--- config.mk ---
export PLATFORM = ihp-sg13g2
export DESIGN_NAME = dmem_responder
export DESIGN_NICKNAME = d
export VERILOG_FILES = /design/src/rtl/dmem_responder.sv
export SDC_FILE = /design/constraint.sdc
export NUM_CORES = 2
export LEC_CHECK = 0
export BUFFER_PORTS_ARGS = -buffer_cell sg13g2_buf_2
export CAP_MARGIN = 5
export CELL_PAD_IN_SITES_DETAIL_PLACEMENT = 0
export CELL_PAD_IN_SITES_GLOBAL_PLACEMENT = 1
export CORE_MARGIN = 20
export CORE_UTILIZATION = 55
export DETAILED_ROUTE_END_ITERATION = 8
export PLACE_DENSITY_LB_ADDON = 0.1
export SLEW_MARGIN = 20
export SYNTH_ARGS = -nofsm -noshare
export SYNTH_HDL_FRONTEND = slang
export SYNTH_SLANG_ARGS = --single-unit
--- constraint.sdc ---
create_clock -name clk -period 1.75 [get_ports clk]
set_input_delay 0.175 -clock clk [delete_from_list [all_inputs] [get_ports clk]]
set_output_delay 0.175 -clock clk [all_outputs]
set_load 0.005 [all_outputs]
--- src/rtl/dmem_responder.sv ---
// dmem_responder
// Byte-wide data-memory responder for the MEM-stage load/store slot.
// One access at a time: it is accepted when idle, executes after LATENCY
// wait cycles, and completes with a one-cycle resp_valid pulse.
//
// Ports:
//   clk, reset       clock and synchronous active-high reset
//   req_valid        MEM stage presents an access
//   req_write        1 = store, 0 = load
//   req_addr         32-bit byte address
//   req_wdata        store byte
//   req_ready        responder idle, can accept this cycle
//   resp_valid       one-cycle completion pulse (loads and stores)
//   resp_rdata       {24'b0, byte} for in-range loads, 0 otherwise; held
//   mem_stall        hold the MEM stage and everything upstream
//   addr_fault       sticky out-of-range flag
//   fault_clear      clears addr_fault (a same-cycle new fault wins)
module dmem_responder #(
   parameter int ADDR_BITS = 8,
   parameter int LATENCY   = 2
) (
   input  logic        clk,
   input  logic        reset,
   input  logic        req_valid,
   input  logic        req_write,
   input  logic [31:0] req_addr,
   input  logic [7:0]  req_wdata,
   output logic        req_ready,
   output logic        resp_valid,
   output logic [31:0] resp_rdata,
   output logic        mem_stall,
   output logic        addr_fault,
   input  logic        fault_clear
);
   localparam int         DEPTH = 1 << ADDR_BITS;
   localparam logic [3:0] LAT   = 4'(LATENCY);

   typedef enum logic [1:0] {IDLE = 2'd0, BUSY = 2'd1, RESP = 2'd2} state_t;

   state_t                 state_q, state_d;
   logic [3:0]             cnt_q, cnt_d;
   logic                   write_q, write_d;
   logic                   oob_q, oob_d;
   logic [ADDR_BITS-1:0]   addr_q, addr_d;
   logic [7:0]             wdata_q, wdata_d;
   logic                   req_ready_q, req_ready_d;
   logic                   resp_valid_q, resp_valid_d;
   logic [31:0]            resp_rdata_q, resp_rdata_d;
   logic                   addr_fault_q, addr_fault_d;

   logic [7:0]             mem_q [DEPTH];

   logic                   accept_s;
   logic                   exec_s;
   logic                   ex_write_s;
   logic                   ex_oob_s;
   logic [ADDR_BITS-1:0]   ex_addr_s;
   logic [7:0]             ex_wdata_s;
   logic                   mem_we_s;

   // req_ready_q is high exactly when the FSM is IDLE.
   assign accept_s   = req_valid && req_ready_q;
   assign mem_stall  = accept_s || (state_q == BUSY);

   assign req_ready  = req_ready_q;
   assign resp_valid = resp_valid_q;
   assign resp_rdata = resp_rdata_q;
   assign addr_fault = addr_fault_q;

   // Next-state, access execution and output computation.
   always_comb begin
      state_d    = state_q;
      cnt_d      = cnt_q;
      write_d    = write_q;
      oob_d      = oob_q;
      addr_d     = addr_q;
      wdata_d    = wdata_q;
      exec_s     = 1'b0;
      ex_write_s = write_q;
      ex_oob_s   = oob_q;
      ex_addr_s  = addr_q;
      ex_wdata_s = wdata_q;

      case (state_q)
         IDLE: begin
            if (accept_s) begin
               write_d = req_write;
               oob_d   = |req_addr[31:ADDR_BITS];
               addr_d  = req_addr[ADDR_BITS-1:0];
               wdata_d = req_wdata;
               cnt_d   = LAT;
               if (LAT == 4'd0) begin
                  // Zero wait: execute straight from the request inputs.
                  state_d    = RESP;
                  exec_s     = 1'b1;
                  ex_write_s = req_write;
                  ex_oob_s   = |req_addr[31:ADDR_BITS];
                  ex_addr_s  = req_addr[ADDR_BITS-1:0];
                  ex_wdata_s = req_wdata;
               end else begin
                  state_d = BUSY;
               end
            end else begin
               state_d = IDLE;
            end
         end
         BUSY: begin
            cnt_d = cnt_q - 4'd1;
            if (cnt_q == 4'd1) begin
               state_d = RESP;
               exec_s  = 1'b1;
            end else begin
               state_d = BUSY;
            end
         end
         RESP: begin
            state_d = IDLE;
         end
         default: begin
            state_d = IDLE;
         end
      endcase

      resp_rdata_d = resp_rdata_q;
      addr_fault_d = addr_fault_q && !fault_clear;
      mem_we_s     = 1'b0;
      if (exec_s) begin
         if (ex_oob_s) begin
            // Set after the clear term so a new fault beats fault_clear.
            addr_fault_d = 1'b1;
            resp_rdata_d = 32'd0;
         end else if (ex_write_s) begin
            mem_we_s     = !reset;
            resp_rdata_d = 32'd0;
         end else begin
            resp_rdata_d = {24'd0, mem_q[ex_addr_s]};
         end
      end else begin
         resp_rdata_d = resp_rdata_q;
      end

      req_ready_d  = (state_d == IDLE);
      resp_valid_d = (state_d == RESP);
   end

   // Control and output registers with synchronous reset.
   always_ff @(posedge clk) begin
      if (reset) begin
         state_q      <= IDLE;
         cnt_q        <= 4'd0;
         write_q      <= 1'b0;
         oob_q        <= 1'b0;
         addr_q       <= '0;
         wdata_q      <= 8'd0;
         req_ready_q  <= 1'b1;
         resp_valid_q <= 1'b0;
         resp_rdata_q <= 32'd0;
         addr_fault_q <= 1'b0;
      end else begin
         state_q      <= state_d;
         cnt_q        <= cnt_d;
         write_q      <= write_d;
         oob_q        <= oob_d;
         addr_q       <= addr_d;
         wdata_q      <= wdata_d;
         req_ready_q  <= req_ready_d;
         resp_valid_q <= resp_valid_d;
         resp_rdata_q <= resp_rdata_d;
         addr_fault_q <= addr_fault_d;
      end
   end

   // Backing array; deliberately not cleared by reset.
   always_ff @(posedge clk) begin
      if (mem_we_s) begin
         mem_q[ex_addr_s] <= ex_wdata_s;
      end
   end
endmodule

==> results_dict.tcl <==
set metrics [dict create \
    run_status "finished with violations" \
    taps 0 \
    grt_start_max_net_pins 17 \
    ys.warnings.count 1 \
    core_um2 329000 \
    timing.setup.critical_path_class "register to register" \
    route.vias.total 62100 \
    number_of_cts_inserted_buffers 343 \
    start_util_pct 55.6 \
    post-route-worst-setup-slack_ns -0.415 \
    worst_setup_end_kind "register" \
    cts_tree "done" \
    cts.clk_slew.worst_paths_ns 0.03 \
    largest_family_of_logic_cells_by_synthesized_area "multiplexers" \
    synth.area.top_cells "dfrbpq_1 56%, mux2_1 22%, mux4_1 10%, buf_8 2.8%, buf_4 1.8%" \
    highest_attainable_clock_frequency_mhz 462 \
    grt_antenna_before_repair 10 \
    drtPass1Iterations 5 \
    final_hold_viol_count 0 \
    yosys_most_used_dff "dfrbpq_1" \
    cap_viol_max_count 0 \
    fillers 13500 \
    metal2Wirelength_um 213000 \
    yosys-mux-area-fraction_pct 31.9 \
    ant_nets 0 \
    grt.overflow.total 0 \
    post-synth-top-count-cell "mux2_1" \
    fin_worst_skew_ns 0.0185 \
    wire_length_of_the_first_global_routing_pass_um 589000 \
    power.ir.vdd_worst_mv 15.2 \
    synth-xor-area-share_pct 0.00792 \
    yosys-top-cells-count "2179 x mux2_1, 2090 x dfrbpq_1, 494 x mux4_1, 339 x buf_1, 226 x buf_4" \
    die_y_um 617 \
    post_route_cells_drive_above_1_share_pct 16.3 \
    grt_setup_unrepaired "yes" \
    placement.cell_area_um2 208000 \
    static_leakage_nw 8260 \
    wl_metal4_um 13900 \
    synthDominantCellAreaShare_pct 55.9 \
    drv_fanout 2 \
    period_minus_slack_ns 2.16 \
    multi_input_area_um2 69500 \
    netlist_area_um2 183000 \
    measured_slew_at_the_worst_slew_check_pin_ns 0.496 \
    cp_slowest_cell "a221oi_1" \
    std_cell_rows 151 \
    syn-instance-count 6768 \
    post-route-period-util_pct 124 \
    synth_compound_gate_area_share_pct 1.57 \
    finalMaxSlewViolations 0 \
    die_width_um 617 \
    clock_tree.buffer_depth 4 \
    finalSetupViolCount 726 \
    clock_latency_ns 0.47 \
    syn2layout_area_growth_pct 24.3 \
    clock_tree.htree_level_count 6 \
    slew_headroom_pct 80.2 \
    worstPathCellList "buf_8 -> buf_16 -> buf_8 -> buf_4 -> mux4_1 -> nor3_1 -> nor2_2 -> nand3_1 -> a22oi_1 -> a221oi_1 -> buf_2 -> o21ai_1" \
    critical_path_peak_fanout 7 \
    synth_area_per_cell_um2 27.1 \
    wl_metal3_um 192000 \
    post_synth_num_cell_types 38 \
    critical_path_arrival_ns 2.50 \
    root_buffer "buf_16" \
    place_congestion 0.519 \
    clock_sink_count 2090 \
    layout.area.seq_um2 102000 \
    die_area_um2 381000 \
    vias_in_the_first_global_route 66500 \
    worst_hold_path_type "primary input to register" \
    synth_simple_gate_area_share_pct 4.24 \
    final_design_area_no_fill_um2 228000 \
    detailedRoute.firstIterationViolations 3446 \
    worst_slack_after_detailed_placement_ns -0.649 \
    synth.ff_latch_count 2090 \
    ys_seq_area_share_pct 55.9 \
    io_pins 81 \
    timing.critical_path.from_type "register" \
    p_per_area_nw_per_um2 513 \
    port_buffers 56 \
    hpwlAfterDp_um 318000 \
    failing_checks "fanout limit, setup timing" \
    nets 10100 \
    cp_common_cell "buf_8" \
    detail_route.vias_per_cell 6.18 \
    cp_data_required_time_ns 2.08 \
    drcViolationCount 0 \
    cell_accounting_for_the_most_synthesized_area "dfrbpq_1" \
    worst_path_largest_cell_delay_ns 0.45 \
    detail_route.wl_per_cell_um 41.9 \
    postRouteWirelength_um 420000 \
    grtUsageTotal_pct 13.8 \
]
==> report_power, final <==
part | internal [W] | switching (W)
combinational | 0.00311 | 0.00342
clock | 0.0301 | 0.0152
sequential | 0.0648 | 0.0000750
total | 0.0980 | 0.0187
==> state kept, by name, indices dropped and copies added (netlist names), named ones only <==
| name | flops |
|---|---|
| state_q | 2 |
| ex_write_s | 1 |
| req_ready | 1 |
| cnt_q | 4 |
| addr_fault | 1 |
| resp_rdata | 8 |
| mem_q | 2048 |
| ex_oob_s | 1 |
| ex_wdata_s | 8 |
| addr_q | 8 |
==> logic make-up (layout without fill, tap and decap cells) <==
| kind of cell | Yosys count | after routing |
|---|---|---|
| compound gates | 272 | 272 |
| xor+xnor | 1 | 1 |
| buf+inv | 870 | 2022 |
| flops | 2090 | 2090 |
| mux | 2673 | 2673 |
| other cells | 2 | 2119 |
| simple gates | 860 | 860 |
==> critical path, delay by kind of cell (launching register included) <==
kind,cells,cell delay (ns)
buf+inv,5,0.61
compound gates,3,0.61
simple gates,3,0.31
mux,1,0.25
flops,1,0.24
==> what timing repair did <==
| action | 4_1_cts | 5_1_grt |
|---|---|---|
| resized for setup | 154 | 136 |
| setup endpoints to repair | 757 | 1696 |
| hold buffers | 23 | 0 |
| hold endpoints to repair | 31 | 0 |
| setup buffers | 31 | 39 |
| pin swaps | 51 | 15 |
==> layer usage <==
layer	share of wire [%]	GRT usage (%)	up-vias
Metal3	46	23.3	1280
Metal5	0.19	0.0423	-
Metal1	-	-	31200
Metal2	51	32.2	29600
Metal4	3.3	0.629	50
==> worst paths after layout <==
path | from | end | slack, ns | cells past startpoint
setup reg to reg | register | resp_rdata[6] | -0.41 | 12
setup / recovery | register | resp_rdata[6] | -0.41 | 12
hold reg to reg | mem_q[203][2] | mem_q[203][2] | 0.31 | 1
hold / removal | req_wdata[2] | ex_wdata_s[2] | 0.26 | 4
==> through the flow <==
| step | power [W] | std cells | utilization [%] | hold slack, ns | TNS [ns] |
|---|---|---|---|---|---|
| final | 0.117 | 10000 | 69.1 | 0.262 | -27.28 |
| after CTS | 0.116 | 9994 | 68.7 | 0.0956 | -4.85 |
| after floorplan | 0.0692 | 8880 | - | 0.270 | 0 |
| after global routing | 0.119 | 10000 | 69.1 | 0.107 | -194.77 |
| after detailed placement | 0.0716 | 9581 | 63.2 | 0.309 | -26.78 |
| after global placement | 0.0715 | 9580 | 63.2 | 0.306 | -21.15 |
==> cell type report <==
type | count | area share, %
Sequential cell | 2090 | 45.0
Multi-Input combinational cell | 3806 | 30.5
Timing Repair Buffer | 1636 | 10.5
Clock buffer | 362 | 7.21
Tie cell | 2114 | 6.74
Inverter | 24 | 0.0606
Antenna cell | 5 | 0.0120
==> cell usage in the layout (no fill, tap or decap), types with 148 or more instances in the layout <==
master    Yosys  routed
nand2_1     197     177
tiehi         1    2090
mux2_1     2179    2171
buf_1       339     625
buf_8       221     500
buf_2        56     283
mux4_1      494     494
buf_4       226     152
buf_16        4     415
nor2_2      114     148
dfrbpq_1   2090    2087
Power figures use the tool's default switching activity.
